File: src/rtl/cell_id_tracker_pkg.sv
// Shared types and constants for the cell ID tracker and SSS detector users.
package cell_id_tracker_pkg;

  localparam int unsigned N_ID_W   = 10;
  localparam int unsigned N_ID_MAX = 1007;
  localparam int unsigned CNT_W    = 4;
  localparam int unsigned STATE_W  = 2;

  typedef enum logic [STATE_W-1:0] {
    ST_SEARCH  = 2'd0,
    ST_CONFIRM = 2'd1,
    ST_LOCKED  = 2'd2
  } state_e;

  function automatic logic n_id_legal(input logic [N_ID_W-1:0] id);
    return id <= N_ID_W'(N_ID_MAX);
  endfunction

  function automatic logic [CNT_W-1:0] sat_inc(input logic [CNT_W-1:0] v);
    return (v == '1) ? v : v + CNT_W'(1);
  endfunction

endpackage

File: src/rtl/cell_id_tracker_if.sv
// Detection input strobes and tracker status outputs between SSS detector and PBCH side.
interface cell_id_tracker_if;
  import cell_id_tracker_pkg::*;

  logic                SSB_start_i;
  logic [N_ID_W-1:0]   N_id_i;
  logic                N_id_valid_i;
  logic                locked_o;
  logic [N_ID_W-1:0]   N_id_o;
  logic                N_id_valid_o;
  logic                lock_lost_o;
  logic [STATE_W-1:0]  state_o;
  logic [CNT_W-1:0]    miss_count_o;

  modport master (
    output SSB_start_i, N_id_i, N_id_valid_i,
    input  locked_o, N_id_o, N_id_valid_o, lock_lost_o, state_o, miss_count_o
  );

  modport slave (
    input  SSB_start_i, N_id_i, N_id_valid_i,
    output locked_o, N_id_o, N_id_valid_o, lock_lost_o, state_o, miss_count_o
  );

endinterface

File: src/rtl/cell_id_tracker_ssb_window_monitor.sv
// Tracks detections within one SSB period and grades the period when SSB_start closes it.
module cell_id_tracker_ssb_window_monitor (
  input  logic clk_i,
  input  logic reset_i,
  input  logic ssb_start_i,
  input  logic det_i,
  input  logic mismatch_i,
  input  logic clear_i,
  output logic win_hit_o,
  output logic close_good_c,
  output logic close_bad_c
);

  logic win_hit_q, win_hit_d;
  logic win_bad_q, win_bad_d;
  logic hit_now_c, bad_now_c;

  // A detection arriving with SSB_start still belongs to the window being closed.
  always_comb begin
    hit_now_c    = win_hit_q | det_i;
    bad_now_c    = win_bad_q | mismatch_i;
    close_good_c = ssb_start_i & hit_now_c & ~bad_now_c;
    close_bad_c  = ssb_start_i & ~(hit_now_c & ~bad_now_c);
    win_hit_d    = hit_now_c;
    win_bad_d    = bad_now_c;
    if (ssb_start_i || clear_i) begin
      win_hit_d = 1'b0;
      win_bad_d = 1'b0;
    end
  end

  always_ff @(posedge clk_i or posedge reset_i) begin
    if (reset_i) begin
      win_hit_q <= 1'b0;
      win_bad_q <= 1'b0;
    end else begin
      win_hit_q <= win_hit_d;
      win_bad_q <= win_bad_d;
    end
  end

  assign win_hit_o = win_hit_q;

endmodule

File: src/rtl/cell_id_tracker.sv
// Confirms a cell ID over consecutive SSB detections and tracks lock loss over bad SSB periods.
module cell_id_tracker
  import cell_id_tracker_pkg::*;
#(
  parameter int unsigned CONFIRM_COUNT = 3,
  parameter int unsigned LOSS_COUNT    = 4
) (
  input  logic               clk_i,
  input  logic               reset_i,
  cell_id_tracker_if.slave   bus
);

  state_e              state_q;
  logic [N_ID_W-1:0]   cand_q;
  logic [CNT_W-1:0]    cnt_q;
  logic [CNT_W-1:0]    miss_q;
  logic                locked_q;
  logic [N_ID_W-1:0]   n_id_q;
  logic                n_id_valid_q;
  logic                lock_lost_q;

  logic                det_c, match_c, mismatch_c;
  logic [CNT_W:0]      cnt_inc_c, miss_inc_c;
  logic                confirm_done_c, loss_hit_c, lock_now_c;
  logic                win_hit_c, close_good_c, close_bad_c;

  // Out-of-range IDs are treated as if no detection arrived.
  always_comb begin
    det_c          = bus.N_id_valid_i & n_id_legal(bus.N_id_i);
    match_c        = det_c & (bus.N_id_i == cand_q);
    mismatch_c     = det_c & (bus.N_id_i != cand_q);
    cnt_inc_c      = {1'b0, cnt_q} + (CNT_W+1)'(1);
    miss_inc_c     = {1'b0, miss_q} + (CNT_W+1)'(1);
    confirm_done_c = (cnt_inc_c == (CNT_W+1)'(CONFIRM_COUNT));
    loss_hit_c     = (miss_inc_c == (CNT_W+1)'(LOSS_COUNT));
    lock_now_c     = ((state_q == ST_SEARCH) && det_c && (CONFIRM_COUNT == 1)) ||
                     ((state_q == ST_CONFIRM) && match_c && confirm_done_c);
  end

  cell_id_tracker_ssb_window_monitor u_ssb_window_monitor (
    .clk_i        (clk_i),
    .reset_i      (reset_i),
    .ssb_start_i  (bus.SSB_start_i),
    .det_i        (det_c),
    .mismatch_i   (mismatch_c),
    .clear_i      (lock_now_c),
    .win_hit_o    (win_hit_c),
    .close_good_c (close_good_c),
    .close_bad_c  (close_bad_c)
  );

  always_ff @(posedge clk_i or posedge reset_i) begin
    if (reset_i) begin
      state_q      <= ST_SEARCH;
      cand_q       <= '0;
      cnt_q        <= '0;
      miss_q       <= '0;
      locked_q     <= 1'b0;
      n_id_q       <= '0;
      n_id_valid_q <= 1'b0;
      lock_lost_q  <= 1'b0;
    end else begin
      n_id_valid_q <= 1'b0;
      lock_lost_q  <= 1'b0;
      case (state_q)
        ST_SEARCH: begin
          if (det_c) begin
            cand_q <= bus.N_id_i;
            cnt_q  <= CNT_W'(1);
            if (lock_now_c) begin
              state_q      <= ST_LOCKED;
              locked_q     <= 1'b1;
              n_id_q       <= bus.N_id_i;
              n_id_valid_q <= 1'b1;
              miss_q       <= '0;
            end else begin
              state_q <= ST_CONFIRM;
            end
          end
        end
        ST_CONFIRM: begin
          if (match_c) begin
            cnt_q <= cnt_inc_c[CNT_W-1:0];
            if (lock_now_c) begin
              state_q      <= ST_LOCKED;
              locked_q     <= 1'b1;
              n_id_q       <= cand_q;
              n_id_valid_q <= 1'b1;
              miss_q       <= '0;
            end
          end else if (mismatch_c) begin
            cand_q <= bus.N_id_i;
            cnt_q  <= CNT_W'(1);
          end else if (bus.SSB_start_i && !win_hit_c) begin
            state_q <= ST_SEARCH;
            cnt_q   <= '0;
          end
        end
        ST_LOCKED: begin
          // A losing window suppresses any same-cycle match pulse.
          if (match_c && !(close_bad_c && loss_hit_c)) n_id_valid_q <= 1'b1;
          if (close_good_c) begin
            miss_q <= '0;
          end else if (close_bad_c) begin
            if (loss_hit_c) begin
              state_q     <= ST_SEARCH;
              lock_lost_q <= 1'b1;
              locked_q    <= 1'b0;
              n_id_q      <= '0;
              miss_q      <= '0;
              cnt_q       <= '0;
            end else begin
              miss_q <= sat_inc(miss_q);
            end
          end
        end
        default: state_q <= ST_SEARCH;
      endcase
    end
  end

  assign bus.locked_o     = locked_q;
  assign bus.N_id_o       = n_id_q;
  assign bus.N_id_valid_o = n_id_valid_q;
  assign bus.lock_lost_o  = lock_lost_q;
  assign bus.state_o      = state_q;
  assign bus.miss_count_o = miss_q;

endmodule

File: src/flat_wrapper.sv
// flat-port wrapper written by rule: the top's interface ports become plain ports
module cell_id_tracker_flat import cell_id_tracker_pkg::*;
#(
  parameter int unsigned CONFIRM_COUNT = 3,
  parameter int unsigned LOSS_COUNT    = 4
)
  (clk_i, reset_i, bus_SSB_start_i, bus_N_id_i, bus_N_id_valid_i, bus_locked_o, bus_N_id_o, bus_N_id_valid_o, bus_lock_lost_o, bus_state_o, bus_miss_count_o);
  cell_id_tracker_if bus_i ();
  input  logic clk_i;
  input  logic reset_i;
  input wire logic [$bits(bus_i.SSB_start_i)-1:0] bus_SSB_start_i;
  input wire logic [$bits(bus_i.N_id_i)-1:0] bus_N_id_i;
  input wire logic [$bits(bus_i.N_id_valid_i)-1:0] bus_N_id_valid_i;
  output wire logic [$bits(bus_i.locked_o)-1:0] bus_locked_o;
  output wire logic [$bits(bus_i.N_id_o)-1:0] bus_N_id_o;
  output wire logic [$bits(bus_i.N_id_valid_o)-1:0] bus_N_id_valid_o;
  output wire logic [$bits(bus_i.lock_lost_o)-1:0] bus_lock_lost_o;
  output wire logic [$bits(bus_i.state_o)-1:0] bus_state_o;
  output wire logic [$bits(bus_i.miss_count_o)-1:0] bus_miss_count_o;
  assign bus_i.SSB_start_i = bus_SSB_start_i;
  assign bus_i.N_id_i = bus_N_id_i;
  assign bus_i.N_id_valid_i = bus_N_id_valid_i;
  assign bus_locked_o = bus_i.locked_o;
  assign bus_N_id_o = bus_i.N_id_o;
  assign bus_N_id_valid_o = bus_i.N_id_valid_o;
  assign bus_lock_lost_o = bus_i.lock_lost_o;
  assign bus_state_o = bus_i.state_o;
  assign bus_miss_count_o = bus_i.miss_count_o;
  cell_id_tracker #(.CONFIRM_COUNT(CONFIRM_COUNT), .LOSS_COUNT(LOSS_COUNT)) u_core (.clk_i(clk_i), .reset_i(reset_i), .bus(bus_i));
endmodule
File: config.mk
export PLATFORM = asap7
export DESIGN_NAME = cell_id_tracker_flat
export DESIGN_NICKNAME = d
export VERILOG_FILES = /design/src/rtl/cell_id_tracker_pkg.sv /design/src/rtl/cell_id_tracker_if.sv /design/src/rtl/cell_id_tracker_ssb_window_monitor.sv /design/src/rtl/cell_id_tracker.sv /design/src/flat_wrapper.sv
export SDC_FILE = /design/constraint.sdc
export NUM_CORES = 1
export LEC_CHECK = 0
export BUFFER_PORTS_ARGS = -buffer_cell BUFx2_ASAP7_75t_R
export CORE_MARGIN = 2
export CORE_UTILIZATION = 40
export CORNER = WC
export CTS_CLUSTER_SIZE = 12
export DETAILED_ROUTE_END_ITERATION = 6
export GPL_ROUTABILITY_DRIVEN = 0
export PLACE_DENSITY = 0.58
export SYNTH_ARGS = -nofsm -noshare
export SYNTH_HDL_FRONTEND = slang
export SYNTH_HIERARCHICAL = 1
export SYNTH_MINIMUM_KEEP_SIZE = 0
export SYNTH_SLANG_ARGS = --single-unit
File: constraint.sdc
# times in ps, capacitances in fF
create_clock -name clk_i -period 830 [get_ports clk_i]
set_clock_uncertainty 20 [all_clocks]
set_input_delay 41.5 -clock clk_i [delete_from_list [all_inputs] [get_ports clk_i]]
set_output_delay 41.5 -clock clk_i [all_outputs]
set_load 0.5 [all_outputs]
File: asap7_excerpts/config.mk
# Some lines of asap7/config.mk
# The design's config.mk overrides what is set with ?=.
export DONT_USE_CELLS          = *x1p*_ASAP7* *xp*_ASAP7*
export DONT_USE_CELLS          += SDF* ICG*
export PLACE_DENSITY ?= 0.60
export MIN_ROUTING_LAYER       ?= M2
export MIN_CLK_ROUTING_LAYER   ?= M4
export MAX_ROUTING_LAYER       ?= M7
File: asap7_excerpts/tech.lef
# Some lines of asap7/lef/asap7_tech_1x_201209.lef
LAYER M1
  TYPE ROUTING ;
  DIRECTION VERTICAL ;
  PITCH 0.036 ;
  WIDTH 0.018 ;
END M1
LAYER M2
  TYPE ROUTING ;
  DIRECTION HORIZONTAL ;
  WIDTH 0.018 ;
  PITCH 0.045 0.036 ;
END M2
LAYER M3
  TYPE ROUTING ;
  DIRECTION VERTICAL ;
  PITCH 0.036 ;
  WIDTH 0.018 ;
END M3
LAYER M4
  TYPE ROUTING ;
  DIRECTION HORIZONTAL ;
  PITCH 0.048 ;
  WIDTH 0.024 ;
END M4
LAYER M5
  TYPE ROUTING ;
  DIRECTION VERTICAL ;
  PITCH 0.048 ;
  WIDTH 0.024 ;
END M5
LAYER M6
  TYPE ROUTING ;
  DIRECTION HORIZONTAL ;
  PITCH 0.064 ;
  WIDTH 0.032 ;
END M6
LAYER M7
  TYPE ROUTING ;
  DIRECTION VERTICAL ;
  PITCH 0.064 ;
  WIDTH 0.032 ;
  TYPE ROUTING ;
  DIRECTION VERTICAL ;
END M7
# Some lines of asap7/lef/asap7sc7p5t_28_R_1x_220121a.lef
SITE asap7sc7p5t
  CLASS CORE ;
  SIZE 0.054 BY 0.270 ;
END asap7sc7p5t
File: asap7_excerpts/setRC.tcl
# Some lines of asap7/setRC.tcl
# Resistance in kohm and capacitance in fF, per um of wire. Final timing uses extracted values instead.
set_layer_rc -layer M2 -resistance 4.62311E-02 -capacitance 1.84542E-01
set_layer_rc -layer M3 -resistance 3.63251E-02 -capacitance 1.53955E-01
set_layer_rc -layer M4 -resistance 2.03083E-02 -capacitance 1.89434E-01
set_layer_rc -layer M5 -resistance 1.93005E-02 -capacitance 1.71593E-01
set_layer_rc -layer M6 -resistance 1.18619E-02 -capacitance 1.76146E-01
set_layer_rc -layer M7 -resistance 1.25311E-02 -capacitance 1.47030E-01
set_wire_rc -signal -resistance 3.23151E-02 -capacitance 1.73323E-01
set_wire_rc -clock -resistance 5.13971E-02 -capacitance 1.44549E-01
File: asap7_excerpts/cells.lib
/* Excerpt of the cell library that the flow read, with its values unchanged. It holds, for a
   selection of cell families, the type with the most total area after synthesis of the first run.
   Some cells of the worst setup path after layout of the first run are included. Some of that
   path's arcs have their delay table, with only the index points near the path's slews and loads.
   Where several tables fit an arc's edges, the slowest sets its delay; tables that set no delay on
   this path are left out. All files have the units and conditions of the first. Other cells,
   attributes and tables are omitted. */
/* asap7/lib/NLDM/asap7sc7p5t_INVBUF_RVT_SS_nldm_220122.lib.gz */
library (asap7sc7p5t_INVBUF_RVT_SS_nldm_211120) {
  delay_model : table_lookup;
  capacitive_load_unit (1,ff);
  leakage_power_unit : "1pW";
  time_unit : "1ps";
  voltage_unit : "1V";
  input_threshold_pct_fall : 50;
  input_threshold_pct_rise : 50;
  nom_temperature : 100;
  nom_voltage : 0.63;
  output_threshold_pct_fall : 50;
  output_threshold_pct_rise : 50;
  slew_lower_threshold_pct_fall : 10;
  slew_lower_threshold_pct_rise : 10;
  slew_upper_threshold_pct_fall : 90;
  slew_upper_threshold_pct_rise : 90;
  operating_conditions (PVT_0P63V_100C) {
    process : 1;
    temperature : 100;
    voltage : 0.63;
  }
  lu_table_template (delay_template_7x7_x1) {
    variable_1 : input_net_transition;
    variable_2 : total_output_net_capacitance;
  }
  cell (INVx1_ASAP7_75t_R) {
    area : 0.04374;
    leakage_power () {
      value : 707.158;
    }
    pin (Y) {
      direction : output;
      function : "!A";
      timing () {
        related_pin : "A";
        timing_sense : negative_unate;
        timing_type : combinational;
        cell_rise (delay_template_7x7_x1) {
          index_1 ("10, 20, 40");
          index_2 ("0.72, 1.44");
          values ( \
            "11.7055, 16.4251", \
            "15.21, 20.0288", \
            "20.1677, 26.8262" \
          );
        }
      }
    }
    pin (A) {
      direction : input;
      capacitance : 0.578766;
    }
  }
}
/* asap7/lib/NLDM/asap7sc7p5t_OA_RVT_SS_nldm_211120.lib.gz */
library (asap7sc7p5t_OA_RVT_SS_nldm_211120) {
  lu_table_template (delay_template_7x7_x1) {
    variable_1 : input_net_transition;
    variable_2 : total_output_net_capacitance;
  }
  cell (OA211x2_ASAP7_75t_R) {
    area : 0.11664;
    pin (Y) {
      direction : output;
      function : "(A1 * B * C) + (A2 * B * C)";
      timing () {
        related_pin : "C";
        timing_sense : positive_unate;
        timing_type : combinational;
        when : "(A1 * !A2 * B)";
        cell_rise (delay_template_7x7_x1) {
          index_1 ("10, 20");
          index_2 ("1.44, 2.88");
          values ( \
            "40.7108, 47.2193", \
            "42.9382, 49.4566" \
          );
        }
      }
    }
    pin (A1) {
      direction : input;
      capacitance : 0.452518;
    }
    pin (A2) {
      direction : input;
      capacitance : 0.481403;
    }
    pin (B) {
      direction : input;
      capacitance : 0.364942;
    }
    pin (C) {
      direction : input;
      capacitance : 0.375156;
    }
  }
  cell (OA21x2_ASAP7_75t_R) {
    area : 0.10206;
    leakage_power () {
      value : 2495.68;
    }
    pin (Y) {
      direction : output;
      function : "(A1 * B) + (A2 * B)";
    }
    pin (A1) {
      direction : input;
      capacitance : 0.513005;
    }
    pin (A2) {
      direction : input;
      capacitance : 0.542924;
    }
    pin (B) {
      direction : input;
      capacitance : 0.531608;
    }
  }
}
/* asap7/lib/NLDM/asap7sc7p5t_SEQ_RVT_SS_nldm_220123.lib */
library (asap7sc7p5t_SEQ_RVT_SS_nldm_220123) {
  lu_table_template (delay_template_7x7) {
    variable_1 : input_net_transition;
    variable_2 : total_output_net_capacitance;
  }
  cell (DFFASRHQNx1_ASAP7_75t_R) {
    area : 0.37908;
    leakage_power () {
      value : 4004.39;
    }
    pin (QN) {
      direction : output;
      function : "IQN";
      timing () {
        related_pin : "CLK";
        timing_sense : non_unate;
        timing_type : rising_edge;
        cell_rise (delay_template_7x7) {
          index_1 ("40, 80");
          index_2 ("2.88, 5.76");
          values ( \
            "109.524, 131.846", \
            "120.426, 142.748" \
          );
        }
      }
    }
    pin (CLK) {
      direction : input;
      capacitance : 0.433982;
    }
    pin (D) {
      direction : input;
      capacitance : 0.527811;
    }
    pin (RESETN) {
      direction : input;
      capacitance : 0.704025;
    }
    pin (SETN) {
      direction : input;
      capacitance : 1.02641;
    }
    ff (IQN,IQNN) {
      clear : "!SETN";
      clocked_on : "CLK";
      next_state : "!D";
      preset : "!RESETN";
    }
  }
}
/* asap7/lib/NLDM/asap7sc7p5t_SIMPLE_RVT_SS_nldm_211120.lib.gz */
library (asap7sc7p5t_SIMPLE_RVT_SS_nldm_211120) {
  lu_table_template (delay_template_7x7_x1) {
    variable_1 : input_net_transition;
    variable_2 : total_output_net_capacitance;
  }
  cell (AND3x1_ASAP7_75t_R) {
    area : 0.08748;
    pin (Y) {
      direction : output;
      function : "(A * B * C)";
      timing () {
        related_pin : "C";
        timing_sense : positive_unate;
        timing_type : combinational;
        cell_fall (delay_template_7x7_x1) {
          index_1 ("10, 20, 40");
          index_2 ("1.44, 2.88, 5.76");
          values ( \
            "27.985, 35.3525, 49.5007", \
            "31.6213, 39.0076, 53.1707", \
            "38.1808, 45.5834, 59.8117" \
          );
        }
      }
    }
    pin (A) {
      direction : input;
      capacitance : 0.548668;
    }
    pin (B) {
      direction : input;
      capacitance : 0.511133;
    }
    pin (C) {
      direction : input;
      capacitance : 0.510343;
    }
  }
  cell (NAND2x2_ASAP7_75t_R) {
    area : 0.1458;
    pin (Y) {
      direction : output;
      function : "(!A) + (!B)";
      timing () {
        related_pin : "B";
        timing_sense : negative_unate;
        timing_type : combinational;
        cell_rise (delay_template_7x7_x1) {
          index_1 ("20, 40, 80, 160");
          index_2 ("5.76, 11.52");
          values ( \
            "32.0957, 50.7864", \
            "39.4848, 58.0699", \
            "52.8463, 73.075", \
            "71.7059, 99.4374" \
          );
        }
      }
    }
    pin (A) {
      direction : input;
      capacitance : 1.79122;
    }
    pin (B) {
      direction : input;
      capacitance : 1.91095;
    }
  }
  cell (XNOR2x2_ASAP7_75t_R) {
    area : 0.16038;
    pin (Y) {
      direction : output;
      function : "(A * B) + (!A * !B)";
      timing () {
        related_pin : "B";
        timing_sense : negative_unate;
        timing_type : combinational;
        when : "!A";
        cell_fall (delay_template_7x7_x1) {
          index_1 ("40, 80");
          index_2 ("1.44, 2.88");
          values ( \
            "61.3654, 66.9726", \
            "69.093, 74.6678" \
          );
        }
      }
    }
    pin (A) {
      direction : input;
      capacitance : 0.902191;
    }
    pin (B) {
      direction : input;
      capacitance : 0.858791;
    }
  }
  cell (XOR2x2_ASAP7_75t_R) {
    area : 0.16038;
    leakage_power () {
      value : 3291.53;
    }
    pin (Y) {
      direction : output;
      function : "(A * !B) + (!A * B)";
    }
    pin (A) {
      direction : input;
      capacitance : 0.847255;
    }
    pin (B) {
      direction : input;
      capacitance : 0.901156;
    }
  }
}
**Yosys cells after proc, flatten, opt, wreduce, memory -nomap -nowiden**

Cells that the tools add are included.

- Word-level logic and storage cells: 120
- Register bits after elaboration: 35
- Bits in latches: 0
- RAM bits: 0
- Memories kept: 0
- ROM bits: 0

- Multiply operators: 0
- Add/sub/neg operators: 3
- Mux-type cells: 56
- Bitwise logic cells: 11
- Divide/modulo/power cells: 0
- Order comparisons: 1
- Shift-type cells: 0
- Equal/unequal tests: 22
- Reduce and logical (&&, ||, !) cells: 17

Operators by type and width:

| operator | count |
|---|---|
| two-way mux 10 bit | 10 |
| two-way mux 4 bit | 14 |
| case mux 10 bit (3 select lines) | 1 |
| case mux 4 bit (3 select lines) | 2 |
| case mux 10 bit (2 select lines) | 1 |
| two-way mux 2 bit | 9 |
| two-way mux 1 bit | 16 |
| != test 2 bit (second input constant) | 6 |
| AND reduction 6 bit | 2 |
| adder 4 x 1 -> 5 bit (second input constant) | 2 |
| == test 10 bit | 1 |
| <= comparator 10 bit (second input constant) | 1 |
| != test 10 bit | 1 |
| AND reduction 8 bit | 1 |
| AND 1 bit | 7 |
| AND reduction 7 bit | 1 |
| != test 2 x 1 -> 1 bit (second input constant) | 3 |
| != test 3 x 2 -> 1 bit (second input constant) | 2 |
| case mux 1 bit (3 select lines) | 2 |
| case mux 2 bit (3 select lines) | 1 |
| == test 5 x 2 -> 1 bit (second input constant) | 1 |
| == test 5 x 3 -> 1 bit (second input constant) | 1 |
| logical AND 1 bit | 5 |
| AND reduction 5 bit | 1 |
| other kinds (16) | 19 |

**Longest topological paths before layout**

Gate-level depths: netlist of the first run.

- Word-level depth: 13
- Gate-level depth with buffers: 13
- Mapped depth without buffers: 12

**Hierarchy**

The synthesis of the first run kept the hierarchy.

By module, submodules not included:

| module | cells an instance | area each (µm²) | instances |
|---|---|---|---|
| cell_id_tracker | 246 | 33.461 | 1 |
| cell_id_tracker_ssb_window_monitor | 14 | 1.691 | 1 |

**Worst setup path after synthesis of the first run**

No wires, ideal clock.

- Path kind: register to register
- From: register u_core.cand_q[2]
- To: register u_core.n_id_q[4] (netlist: u_core/bus.N_id_o[4])
- Period minus slack after synthesis: 661.3 ps
- Cell stages (with the launch flop): 14
- Setup time: 34.3 ps
- Data arrival time: 607.1 ps
- Slack: 168.7 ps
- Buffers on the path: 1
- Cells stage by stage: DFFASRHQNx1 XNOR2x2 OR4x1 OR3x1 AND2x2 INVx1 OA211x2 AND2x4 INVx1 AND3x1 NAND2x2 BUFx3 AO221x1 OA21x2

RTL lines:

| item | line | source |
|---|---|---|
| start: declaration | cell_id_tracker.sv:14 | `logic [N_ID_W-1:0] cand_q;` |
| start signal: assignment | cell_id_tracker.sv:68 | `cand_q <= bus.N_id_i;` |
| start signal: assignment | cell_id_tracker.sv:92 | `cand_q <= bus.N_id_i;` |
| != test 10 bit | cell_id_tracker.sv:31 | `mismatch_c = det_c & (bus.N_id_i != cand_q);` |
| AND 1 bit | cell_id_tracker.sv:31 |  |
| named net u_core.mismatch_c | cell_id_tracker.sv:22 | `logic det_c, match_c, mismatch_c;` |
| bitwise OR 1 bit | cell_id_tracker_ssb_window_monitor.sv:21 | `bad_now_c = win_bad_q \| mismatch_i;` |
| inverter 1 bit | cell_id_tracker_ssb_window_monitor.sv:22 | `close_good_c = ssb_start_i & hit_now_c & ~bad_now_c;` |
| AND 1 bit | cell_id_tracker_ssb_window_monitor.sv:22 |  |
| named net u_core.close_good_c | cell_id_tracker.sv:25 | `logic win_hit_c, close_good_c, close_bad_c;` |
| != test 2 bit (no line) | -- |  |
| AND reduction 8 bit (no line) | -- |  |
| end signal: assignment | cell_id_tracker.sv:73 | `n_id_q <= bus.N_id_i;` |
| end signal: assignment | cell_id_tracker.sv:87 | `n_id_q <= cand_q;` |
| end: declaration | cell_id_tracker.sv:18 | `logic [N_ID_W-1:0] n_id_q;` |

The timed path passes the listed nets, and every way through them passes these cells.
A chain may end at the register's enable or synchronous reset.

**Final worst setup path of the first run**

- From: register u_core.cand_q[2]
- To: register u_core.n_id_q[5] (netlist: u_core/bus.N_id_o[5])

The elaborated chain is that of the path after synthesis.

**Cells and area after synthesis of the first run, for the excerpt's cell types**

Instances and area:

| cell | count | area of all instances (µm²) |
|---|---|---|
| DFFASRHQNx1 | 35 | 13.268 |
| OA21x2 | 24 | 2.449 |
| INVx1 | 43 | 1.881 |
| XOR2x2 | 10 | 1.604 |
| OA211x2 | 13 | 1.516 |
| XNOR2x2 | 6 | 0.962 |
| NAND2x2 | 2 | 0.292 |
| AND3x1 | 2 | 0.175 |
| types not in the excerpt (31) | 125 | 13.005 |
| total | 260 | 35.152 |

**Worst setup path after layout of the first run, arc by arc**

Extracted parasitics: loads include the wires, and delays are computed at the effective capacitance, not at the whole load.

- Path kind: register to register
- Launch clock arrival: 75.3 ps

Arcs:

| cell | pins | transitions | wire delay to the input (ps) | slew at the input (ps) | output load (fF) | arc delay (ps) |
|---|---|---|---|---|---|---|
| DFFASRHQNx1 | CLK -> QN | rise -> rise | 0.0 | 49.7 | 3.72 | 118.5 |
| XNOR2x2 | B -> Y | rise -> fall | 0.4 | 75.3 | 0.64 | 65.1 |
| OR4x1 | C -> Y | fall -> fall | 0.1 | 15.6 | 2.02 | 68.1 |
| OR3x1 | B -> Y | fall -> fall | 0.4 | 36.7 | 1.85 | 57.3 |
| AND2x2 | B -> Y | fall -> fall | 0.1 | 30.6 | 1.34 | 37.2 |
| INVx1 | A -> Y | fall -> rise | 0.1 | 15.6 | 0.42 | 11.7 |
| OA211x2 | C -> Y | rise -> rise | 0.0 | 11.7 | 2.25 | 44.6 |
| AND2x4 | B -> Y | rise -> rise | 0.3 | 29.0 | 3.74 | 35.9 |
| INVx1 | A -> Y | rise -> fall | 0.3 | 21.7 | 0.55 | 12.8 |
| AND3x1 | C -> Y | fall -> fall | 0.0 | 11.6 | 4.05 | 41.5 |
| NAND2x2 | B -> Y | fall -> rise | 0.2 | 48.5 | 10.91 | 57.8 |
| AO221x1 | A1 -> Y | rise -> rise | 3.1 | 93.3 | 0.82 | 64.9 |
| OA21x2 | B -> Y | rise -> rise | 0.1 | 24.6 | 0.76 | 33.7 |

- Data arrival time: 729.7 ps
- Data required time: 857.3 ps
- Slack: 127.7 ps

==> impl_metrics.ini, run 1 <==
[worst_setup_path]
critPathCaptureType = register
arrival_ps = 730
required_ps = 857
ff2ff_path_depth = 12
critPathLaunchType = register
flop_to_flop_setup_slack_ps = 128
critPathKind = register to register
regToRegStartpoint = u_core/cand_q[2]
crit_path_max_fanout = 16
critPathCapture = u_core/bus.N_id_o[5]
reg2reg_to = u_core/bus.N_id_o[5]
worst_setup_path_startpoint = u_core/cand_q[2]

[clocking]
ctsHtreeMaxLevel = 2
cts_repair_resize_count = 0
clkTransAtPathRegs_ps = 50
clock-sinks = 35
tritoncts = done
post_cts.repair.setup_buffers = 0
cts.path.max_buffers = 2
tritoncts.num_buffers = 5
worst_skew_pair.late_latency_ps = 77
cts_root_buffer = BUFx2_ASAP7_75t_R

[detailed_routing]
final_routed_drc_violation_total = 0
detailedRoute.firstIterationViolations = 142
ant_nets = 0
drt-vias-per-instance = 6.33
route.vias.total = 2553
drt_pre_antenna_iters = 4
wirelength_microns = 731
wire_per_inst_microns = 1.81

[grt]
globalRouteTotalUtil_pct = 5.01
grt_pass1_vias = 2385
maximum_number_of_pins_on_one_net_before_global_route_repair = 34
first_pass_grt_wire_length_microns = 1190
gr-total-overflow = 0

[timing]
slew_headroom_pct = 26.3
setup_violations = 0
final.period_utilization_pct = 84.6
fmax_mhz = 1420
slew_viol_final = 0
hold_violations = 0
tightest_slew_ps = 236
setup-tns-final_ps = 0
grt_setup_unrepaired = false
fin_ws_ps = 128
layout_min_cycle_time_ps = 702

[hold_path]
hold_path_class = input port to register
worst_hold_startpoint = bus_N_id_i[6]

[synthesis]
netlist_area_sq_um = 35.2
synth_cell_types = 39
synth-async-reset-ratio_pct = 100
cell_count_after_synthesis = 260
yosys_warnings = 34
post_synth.cell_area_avg_sq_um = 0.135
ys_dominant_reg_cell = DFFASRHQNx1_ASAP7_75t_R
synth_seq_cells = 35
synth.yosys.seq_area_share_pct = 37.7

[pwr]
p_total_uw = 86.1
power_density_nw_per_um2 = 2090
vdd.ir_drop.worst_uv = 661
p_leak_uw = 0.418

[flow_run]
max_cap_violations = 0

[floorplan]
die_area_sq_um = 179
core-area_sq_um = 85.3
dieWidth_microns = 13.4
row_count = 34
dieHeight_microns = 13.4
ios = 33
start_util_pct = 41.2

[placed_design]
dp_slack_ps = 142
placed_wire_length_estimate_microns = 548
port_buffers = 32

[layout]
mostFrequentLayoutCell = BUFx2_ASAP7_75t_R
n_antenna_cell = 0
drive_above_1_share_pct = 39.7
syn_to_final_growth_pct = 17.3
postLayoutCoreUtil_pct = 48.4
layout_common_cells = BUFx2_ASAP7_75t_R, INVx1_ASAP7_75t_R, DFFASRHQNx1_ASAP7_75t_R, TIEHIx1_ASAP7_75t_R, OA21x2_ASAP7_75t_R
nNetsFinal = 350

[outcome]
run_status = completed
-- synth_stat cells, types with 3 or more instances --
master                    n  area share (%)
AND2x2_ASAP7_75t_R       13             3.2
AND4x1_ASAP7_75t_R        4             1.2
AND5x1_ASAP7_75t_R        3             1.0
AO21x1_ASAP7_75t_R       16             4.0
AO221x1_ASAP7_75t_R       8             3.3
AO22x1_ASAP7_75t_R        5             1.9
AOI22x1_ASAP7_75t_R       3             1.2
BUFx2_ASAP7_75t_R         5             1.0
BUFx6f_ASAP7_75t_R        3             1.2
DFFASRHQNx1_ASAP7_75t_R  35              38
INVx1_ASAP7_75t_R        43             5.4
NAND2x1_ASAP7_75t_R      16             4.0
NOR2x1_ASAP7_75t_R        5             1.2
OA211x2_ASAP7_75t_R      13             4.3
OA21x2_ASAP7_75t_R       24             7.0
OAI21x1_ASAP7_75t_R       3             1.0
OR2x2_ASAP7_75t_R         4             1.0
OR3x1_ASAP7_75t_R         6             1.5
OR4x1_ASAP7_75t_R         7             2.0
OR5x1_ASAP7_75t_R         3             1.0
XNOR2x1_ASAP7_75t_R       4             2.0
XNOR2x2_ASAP7_75t_R       6             2.7
XOR2x2_ASAP7_75t_R       10             4.6
-- layer usage --
| metal | vias up | wire length [microns] | part of all wire, % | track usage (%) |
|---|---|---|---|---|
| M1 | 999 | - | - | - |
| M2 | 1428 | 317 | 43 | 12.0 |
| M3 | 105 | 341 | 47 | 9.49 |
| M4 | 21 | 54 | 7.4 | 1.74 |
| M5 | 0 | 17 | 2.3 | 1.13 |
| M6 | 0 | 0 | 0 | 0 |
| M7 | - | 0 | 0 | 0 |
-- power by group --
group          total, uW  switching (uW)  internal, uW  leakage [uW]
Combinational       33.2            15.9          16.9         0.331
Sequential          35.2            4.19          30.9        0.0814
Clock               17.7            12.0          5.75       0.00566
-- state kept, by name, indices dropped and copies added (netlist names) --
register and cells:
u_core/bus.N_id_o 10, u_core/cand_q 10, u_core/bus.miss_count_o 4, u_core/cnt_q 4, u_core/bus.state_o 2, u_core/bus.N_id_valid_o 1, u_core/bus.lock_lost_o 1, u_core/bus.locked_o 1
u_core/u_ssb_window_monitor/win_bad_q 1, u_core/u_ssb_window_monitor/win_hit_o 1
-- what timing repair did --
item | CTS | global route
hold buffers | 14 | 2
endpoints found under the setup margin | 0 | 0
hold endpoints to repair | 34 | 2
-- critical path, cell delays in order (launching register included) --
cell and delay, ps:
DFFASRHQNx1_ASAP7_75t_R 119, XNOR2x2_ASAP7_75t_R 65, OR4x1_ASAP7_75t_R 68, OR3x1_ASAP7_75t_R 57
AND2x2_ASAP7_75t_R 37, INVx1_ASAP7_75t_R 12, OA211x2_ASAP7_75t_R 45, AND2x4_ASAP7_75t_R 36
INVx1_ASAP7_75t_R 13, AND3x1_ASAP7_75t_R 41, NAND2x2_ASAP7_75t_R 58, AO221x1_ASAP7_75t_R 65
OA21x2_ASAP7_75t_R 34
-- logic make-up after synthesis --
kind of cell / Yosys count / synth area share (%)
AO/OA/AOI/OAI: 78 / 24.8
AND/OR/NAND/NOR: 67 / 18.2
buffers and inverters: 58 / 9.71
flip-flops: 35 / 37.7
XOR/XNOR: 20 / 9.29
other: 2 / 0.249
-- worst min-delay path by stage --
stage | cells after the start | end | slack (ps)
2_1_floorplan | 1 | u_core/u_ssb_window_monitor/win_bad_q | 2
5_1_grt | 3 | u_core/cand_q[6] | 5
3_5_place_dp | 2 | u_core/u_ssb_window_monitor/win_hit_o | 33
4_1_cts | 3 | u_core/bus.N_id_valid_o | 1
6_report | 3 | u_core/cand_q[6] | 7
3_3_place_gp | 2 | u_core/u_ssb_window_monitor/win_hit_o | 33
-- layout make-up --
type / instances / area [sq um]
inverters: 46 / 2.14
clock buffers: 6 / 0.437
repair buffers: 48 / 3.50
multi-input cells: 165 / 18.4
tie cells: 35 / 1.53
fillers: 485 / 44.0
well taps: 68 / 1.98
flip-flops and latches: 35 / 13.3
-- per-stage QoR --
step,instances,hold WS (ps),cell area [sq um]
after floorplan,293,2.34,36.6
after global placement,381,33.2,39.6
after detailed placement,381,33.2,39.6
after CTS,401,1.20,41.1
after global routing,403,4.99,41.2
final,403,7.14,41.2
No activity file was read; power rests on OpenSTA's default activity.
==> run 2, diff against run 1 <==
Clock period 830 ps to 720 ps, I/O delays scaled along.
==> run 2 against run 1 <==
Flip-flop and latch count stayed put. Core utilization is 1.4 points higher. Register-to-register slack worse by 100 ps. Sequential share of layout area is 0.87 points lower. First-iteration DRC count is 66% lower. Clock power is 59% higher. Global-route usage hardly changed. Total power is 26% higher. Fmax is 1.2% higher. Critical path type unchanged. Hold slack worse by 2.6 ps. Worst setup slack worse by 100 ps. Non-clock buffer count is 11 higher.
==> impl_metrics.ini, run 2 (synthesis gave the netlist of run 1 again) <==
[detailed_routing]
final_routed_drc_violation_total = 0
ant_nets = 0
wl_m3_microns = 352
route.vias.total = 2586
drt_pre_antenna_iters = 4
wirelength_m2_microns = 313
detailedRoute.firstIterationViolations = 48
drt-vias-per-instance = 6.22
wire_per_inst_microns = 1.78
wl_m4_microns = 49
wirelength_microns = 739

[pwr]
vdd.ir_drop.worst_uv = 745
net_switching_uw = 38.0
power.combinational.fraction_pct = 37.0
swShare_pct = 35.1
p_int_uw = 70.0
seq_power_share_pct = 36.9
clock_power_share_pct = 26.0
p_leak_uw = 0.436
power_density_nw_per_um2 = 2560

[floorplan]
dieHeight_microns = 13.4
start_util_pct = 41.2
core-area_sq_um = 85.3
row_count = 34
dieWidth_microns = 13.4
die_area_sq_um = 179
ios = 33

[clocking]
cts_repair_resize_count = 0
clkTransAtPathRegs_ps = 52
post_cts.repair.setup_buffers = 0
tritoncts.num_buffers = 5
clock-sinks = 35
worst_skew_pair.late_latency_ps = 77
cts_root_buffer = BUFx2_ASAP7_75t_R
tritoncts = done
cts.path.max_buffers = 2
ctsHtreeMaxLevel = 2

[layout]
mostFrequentLayoutCell = BUFx2_ASAP7_75t_R
nNetsFinal = 361
fill_cells = 480
drive_above_1_share_pct = 42.0
finalInstanceArea_sq_um = 42.4
syn_to_final_growth_pct = 20.6
n_antenna_cell = 0
layout_common_cells = BUFx2_ASAP7_75t_R, INVx1_ASAP7_75t_R, DFFASRHQNx1_ASAP7_75t_R, TIEHIx1_ASAP7_75t_R, OA21x2_ASAP7_75t_R
seqCellArea_sq_um = 13.3
layout.cells.non_filler = 416
postLayoutCoreUtil_pct = 49.7
multi_input_area_sq_um = 18.4

[timing]
setup-tns-final_ps = 0
grt_setup_unrepaired = false
layout_min_cycle_time_ps = 694
hold_violations = 0
slew_viol_final = 0
fin_ws_ps = 25.7
tightest_slew_ps = 223
final.period_utilization_pct = 96.4
fmax_mhz = 1440
setup_violations = 0
slew_headroom_pct = 30.2

[grt]
globalRouteTotalUtil_pct = 5.05
global_route.usage.m4_pct = 1.70
maximum_number_of_pins_on_one_net_before_global_route_repair = 34
grt_busiest_layer = M2
first_pass_grt_wire_length_microns = 1200
globalRoutem3Util_pct = 9.74
grt_pass1_vias = 2394
globalRoutem2Util_pct = 11.7
gr-total-overflow = 0

[hold_path]
hold_path_class = input port to register

[placed_design]
dp_slack_ps = 41.4
port_buffers = 32
place.detailed.instances = 387
placed_wire_length_estimate_microns = 558
dpl_cell_area_sq_um = 40.1

[worst_setup_path]
critPathLaunchType = register
required_ps = 748
arrival_ps = 722
critPathCaptureType = register
crit_path_max_fanout = 16
critPathKind = register to register

[flow_run]
max_cap_violations = 0

[outcome]
run_status = completed
## run 2: cell types whose count changed in the layout (fill, tap and decap cells not counted)
cell | before | now
BUFx8_ASAP7_75t_R | 0 | 2
BUFx2_ASAP7_75t_R | 54 | 65
## run 2: area by class of cell
| type | count | share of cell area, % |
|---|---|---|
| Sequential cell | 35 | 31.3 |
| Tie cell | 35 | 3.61 |
| Clock buffer | 8 | 1.86 |
| Tap cell | 68 | 4.68 |
| Timing Repair Buffer | 59 | 10.1 |
| Multi-Input combinational cell | 165 | 43.4 |
| Inverter | 46 | 5.06 |
## run 2: power groups by stage
stage	logic, uW	registers (uW)	clock network [uW]
final	40.1	40.1	28.2
after global routing	42.6	40.4	30.5
after CTS	39.9	40.1	29.4
after detailed placement	38.5	41.2	0
after global placement	38.7	41.1	0
after floorplan	36.2	39.3	0
## run 2: timing repair
action,in CTS,in global routing
endpoints found under the hold margin,49,3
endpoints found under the setup margin,0,0
hold buffers,18,3
## run 2: routing by layer
layer,vias up,share of wire [%]
M7,-,0
M6,0,0
M5,0,3.2
M4,24,6.6
M3,111,48
M2,1428,42
M1,1023,-
## run 2: path summary, 6_finish.rpt
path / from / to / slack [ps] / depth (start not counted)
hold reg to reg: u_core/bus.N_id_o[9] / u_core/bus.N_id_o[9] / 62 / 1
max in group asynchronous: reset_i / u_core/bus.N_id_o[6] / 608 / 3
min in group asynchronous: reset_i / u_core/u_ssb_window_monitor/win_hit_o / 12 / 5
setup / recovery: u_core/cand_q[4] / u_core/bus.N_id_o[6] / 26 / 12
setup reg to reg: u_core/cand_q[4] / u_core/bus.N_id_o[6] / 26 / 12
hold / removal: bus_N_id_i[1] / u_core/cand_q[1] / 5 / 3
## run 2: metrics by stage
step                hold WS [ps]  total power (uW)
floorplan                  -3.16              75.5
global placement            28.0              79.8
detailed placement          27.9              79.7
CTS                       0.0701               109
global route              0.0184               114
finish                      4.54               108
## run 2: critical path: stages (launching register included)
cell                     delay [ps]
DFFASRHQNx1_ASAP7_75t_R         129
XNOR2x1_ASAP7_75t_R              46
OR4x1_ASAP7_75t_R                71
OR3x1_ASAP7_75t_R                59
AND2x2_ASAP7_75t_R               38
INVx1_ASAP7_75t_R                12
OA211x2_ASAP7_75t_R              44
AND2x4_ASAP7_75t_R               35
INVx1_ASAP7_75t_R                12
AND3x1_ASAP7_75t_R               42
NAND2x2_ASAP7_75t_R              57
AO221x1_ASAP7_75t_R              63
OA21x2_ASAP7_75t_R               32
==> run 3, diff against run 2 <==
Settings changed: CELL_PAD_IN_SITES_DETAIL_PLACEMENT set to 1, CELL_PAD_IN_SITES_GLOBAL_PLACEMENT set to 1, PLACE_DENSITY 0.58 to 0.7.
==> run 3 against run 2 <==
Worst setup slack worse by 3.5 ps. Clock power hardly changed. Count of clock-buffer cells in the layout is 1 lower. Final cell count is 0.72% lower. Critical endpoint unchanged.
==> impl_metrics.ini, run 3 (synthesis gave the netlist of run 1 again) <==
[floorplan]
start_util_pct = 41.2
die_area_sq_um = 179
ios = 33
dieHeight_microns = 13.4
row_count = 34
dieWidth_microns = 13.4
core-area_sq_um = 85.3

[pwr]
p_leak_uw = 0.434
power_density_nw_per_um2 = 2570
p_total_uw = 109
vdd.ir_drop.worst_uv = 838

[detailed_routing]
drt-vias-per-instance = 6.26
detailedRoute.firstIterationViolations = 54
wirelength_microns = 767
ant_nets = 0
wire_per_inst_microns = 1.86
route.vias.total = 2586
final_routed_drc_violation_total = 0
drt_pre_antenna_iters = 4

[worst_setup_path]
critPathKind = register to register
slowest_cell_on_the_critical_path = DFFASRHQNx1_ASAP7_75t_R
cpMostUsedCell = INVx1_ASAP7_75t_R
arrival_ps = 727
worstPathCellList = XNOR2x1 > OR4x1 > OR3x1 > AND2x2 > INVx1 > OA211x2 > AND2x4 > INVx1 > AND3x1 > NAND2x2 > AO221x1 > OA21x2
critPathLaunchType = register
crit_path_max_fanout = 16
timing.critical_path.slowest_cell_delay_ps = 129
required_ps = 749
critPathCaptureType = register

[layout]
layout_common_cells = BUFx2_ASAP7_75t_R, INVx1_ASAP7_75t_R, DFFASRHQNx1_ASAP7_75t_R, TIEHIx1_ASAP7_75t_R, OA21x2_ASAP7_75t_R
mostFrequentLayoutCell = BUFx2_ASAP7_75t_R
nNetsFinal = 359
drive_above_1_share_pct = 41.4
seqCellArea_sq_um = 13.3
layout.cells.non_filler = 413
postLayoutCoreUtil_pct = 49.5
fill_cells = 620
n_antenna_cell = 0
syn_to_final_growth_pct = 20.1
finalInstanceArea_sq_um = 42.2
multi_input_area_sq_um = 18.4

[timing]
slew_viol_final = 0
fmax_mhz = 1430
slew_headroom_pct = 30.5
hold_violations = 0
final.period_utilization_pct = 96.9
tightest_slew_ps = 223
layout_min_cycle_time_ps = 698
setup_violations = 0
grt_setup_unrepaired = false
setup-tns-final_ps = 0

[clocking]
clock-sinks = 35
ctsHtreeMaxLevel = 2
cts_repair_resize_count = 0
tritoncts = done
cts.path.max_buffers = 2
tritoncts.num_buffers = 5
worst_skew_pair.late_latency_ps = 78
cts_root_buffer = BUFx2_ASAP7_75t_R
clkTransAtPathRegs_ps = 53

[grt]
gr-total-overflow = 0
first_pass_grt_wire_length_microns = 1240
grt_pass1_vias = 2457
globalRouteTotalUtil_pct = 5.27
maximum_number_of_pins_on_one_net_before_global_route_repair = 34

[hold_path]
hold_path_class = input port to register

[placed_design]
port_buffers = 32
placed_wire_length_estimate_microns = 584
dpl_cell_area_sq_um = 40.0
place.detailed.instances = 386

[flow_run]
max_cap_violations = 0

[outcome]
run_status = completed
-- run 3: changes by cell type in the layout (fill, tap and decap cells not counted) --
cell                before  now
BUFx8_ASAP7_75t_R        2    1
BUFx10_ASAP7_75t_R       0    1
BUFx2_ASAP7_75t_R       65   62
-- run 3: timing repair --
action / in CTS / in global routing
hold buffers: 17 / 3
hold endpoints to repair: 49 / 3
setup buffers: 0 / 0
-- run 3: final timing paths --
kind                            slack, ps                  from  cells after the start                               endpoint
min in group asynchronous               8               reset_i                      5  u_core/u_ssb_window_monitor/win_hit_o
worst min register to register         61  u_core/bus.N_id_o[9]                      1                   u_core/bus.N_id_o[9]
max in group asynchronous             609               reset_i                      3                   u_core/bus.N_id_o[0]
worst max-delay path                   22      u_core/cand_q[4]                     12                   u_core/bus.N_id_o[6]
worst min-delay path                    3       bus_SSB_start_i                      4  u_core/u_ssb_window_monitor/win_bad_q
worst max register to register         22      u_core/cand_q[4]                     12                   u_core/bus.N_id_o[6]
-- run 3: through the flow --
| stage | worst slack (ps) | hold slack [ps] |
|---|---|---|
| final | 22.2 | 3.44 |
| after global routing | 4.15 | 0.278 |
| after CTS | 26.3 | 0.121 |
| after detailed placement | 39.4 | 28.3 |
| after global placement | 53.3 | 27.6 |
| after floorplan | 58.7 | -3.16 |
-- run 3: critical path, delay by kind of cell (launching register included) --
kind / cells / cell delay (ps)
xor gates and xnor gates: 1 / 46
and+or+nand+nor: 6 / 302
AOI/OAI and AO/OA: 3 / 142
DFF: 1 / 129
buffers and inverters: 2 / 26
-- run 3: final cells by class --
cell class              instances  share of cell area (%)
multi-input cells             165                    43.6
flip-flops and latches         35                    31.4
repair buffers                 57                    9.84
inverters                      46                    5.08
well taps                      68                    4.70
tie cells                      35                    3.63
clock buffers                   7                    1.76
-- run 3: report_power, final --
part / switching, uW / internal [uW] / leakage, uW
registers: 4.47 / 35.6 / 0.0814
clock network: 14.8 / 13.8 / 0.0123
logic: 19.3 / 20.2 / 0.340
total: 38.5 / 69.6 / 0.434
-- run 3: layer usage --
metal | vias to the layer above | track usage, % | routed length, microns
M2 | 1448 | 12.3 | 331
M6 | 0 | 0 | 0
M7 | - | 0 | 0
M4 | 24 | 1.87 | 53
M5 | 0 | 1.60 | 28
M3 | 98 | 9.94 | 354
M1 | 1016 | - | -
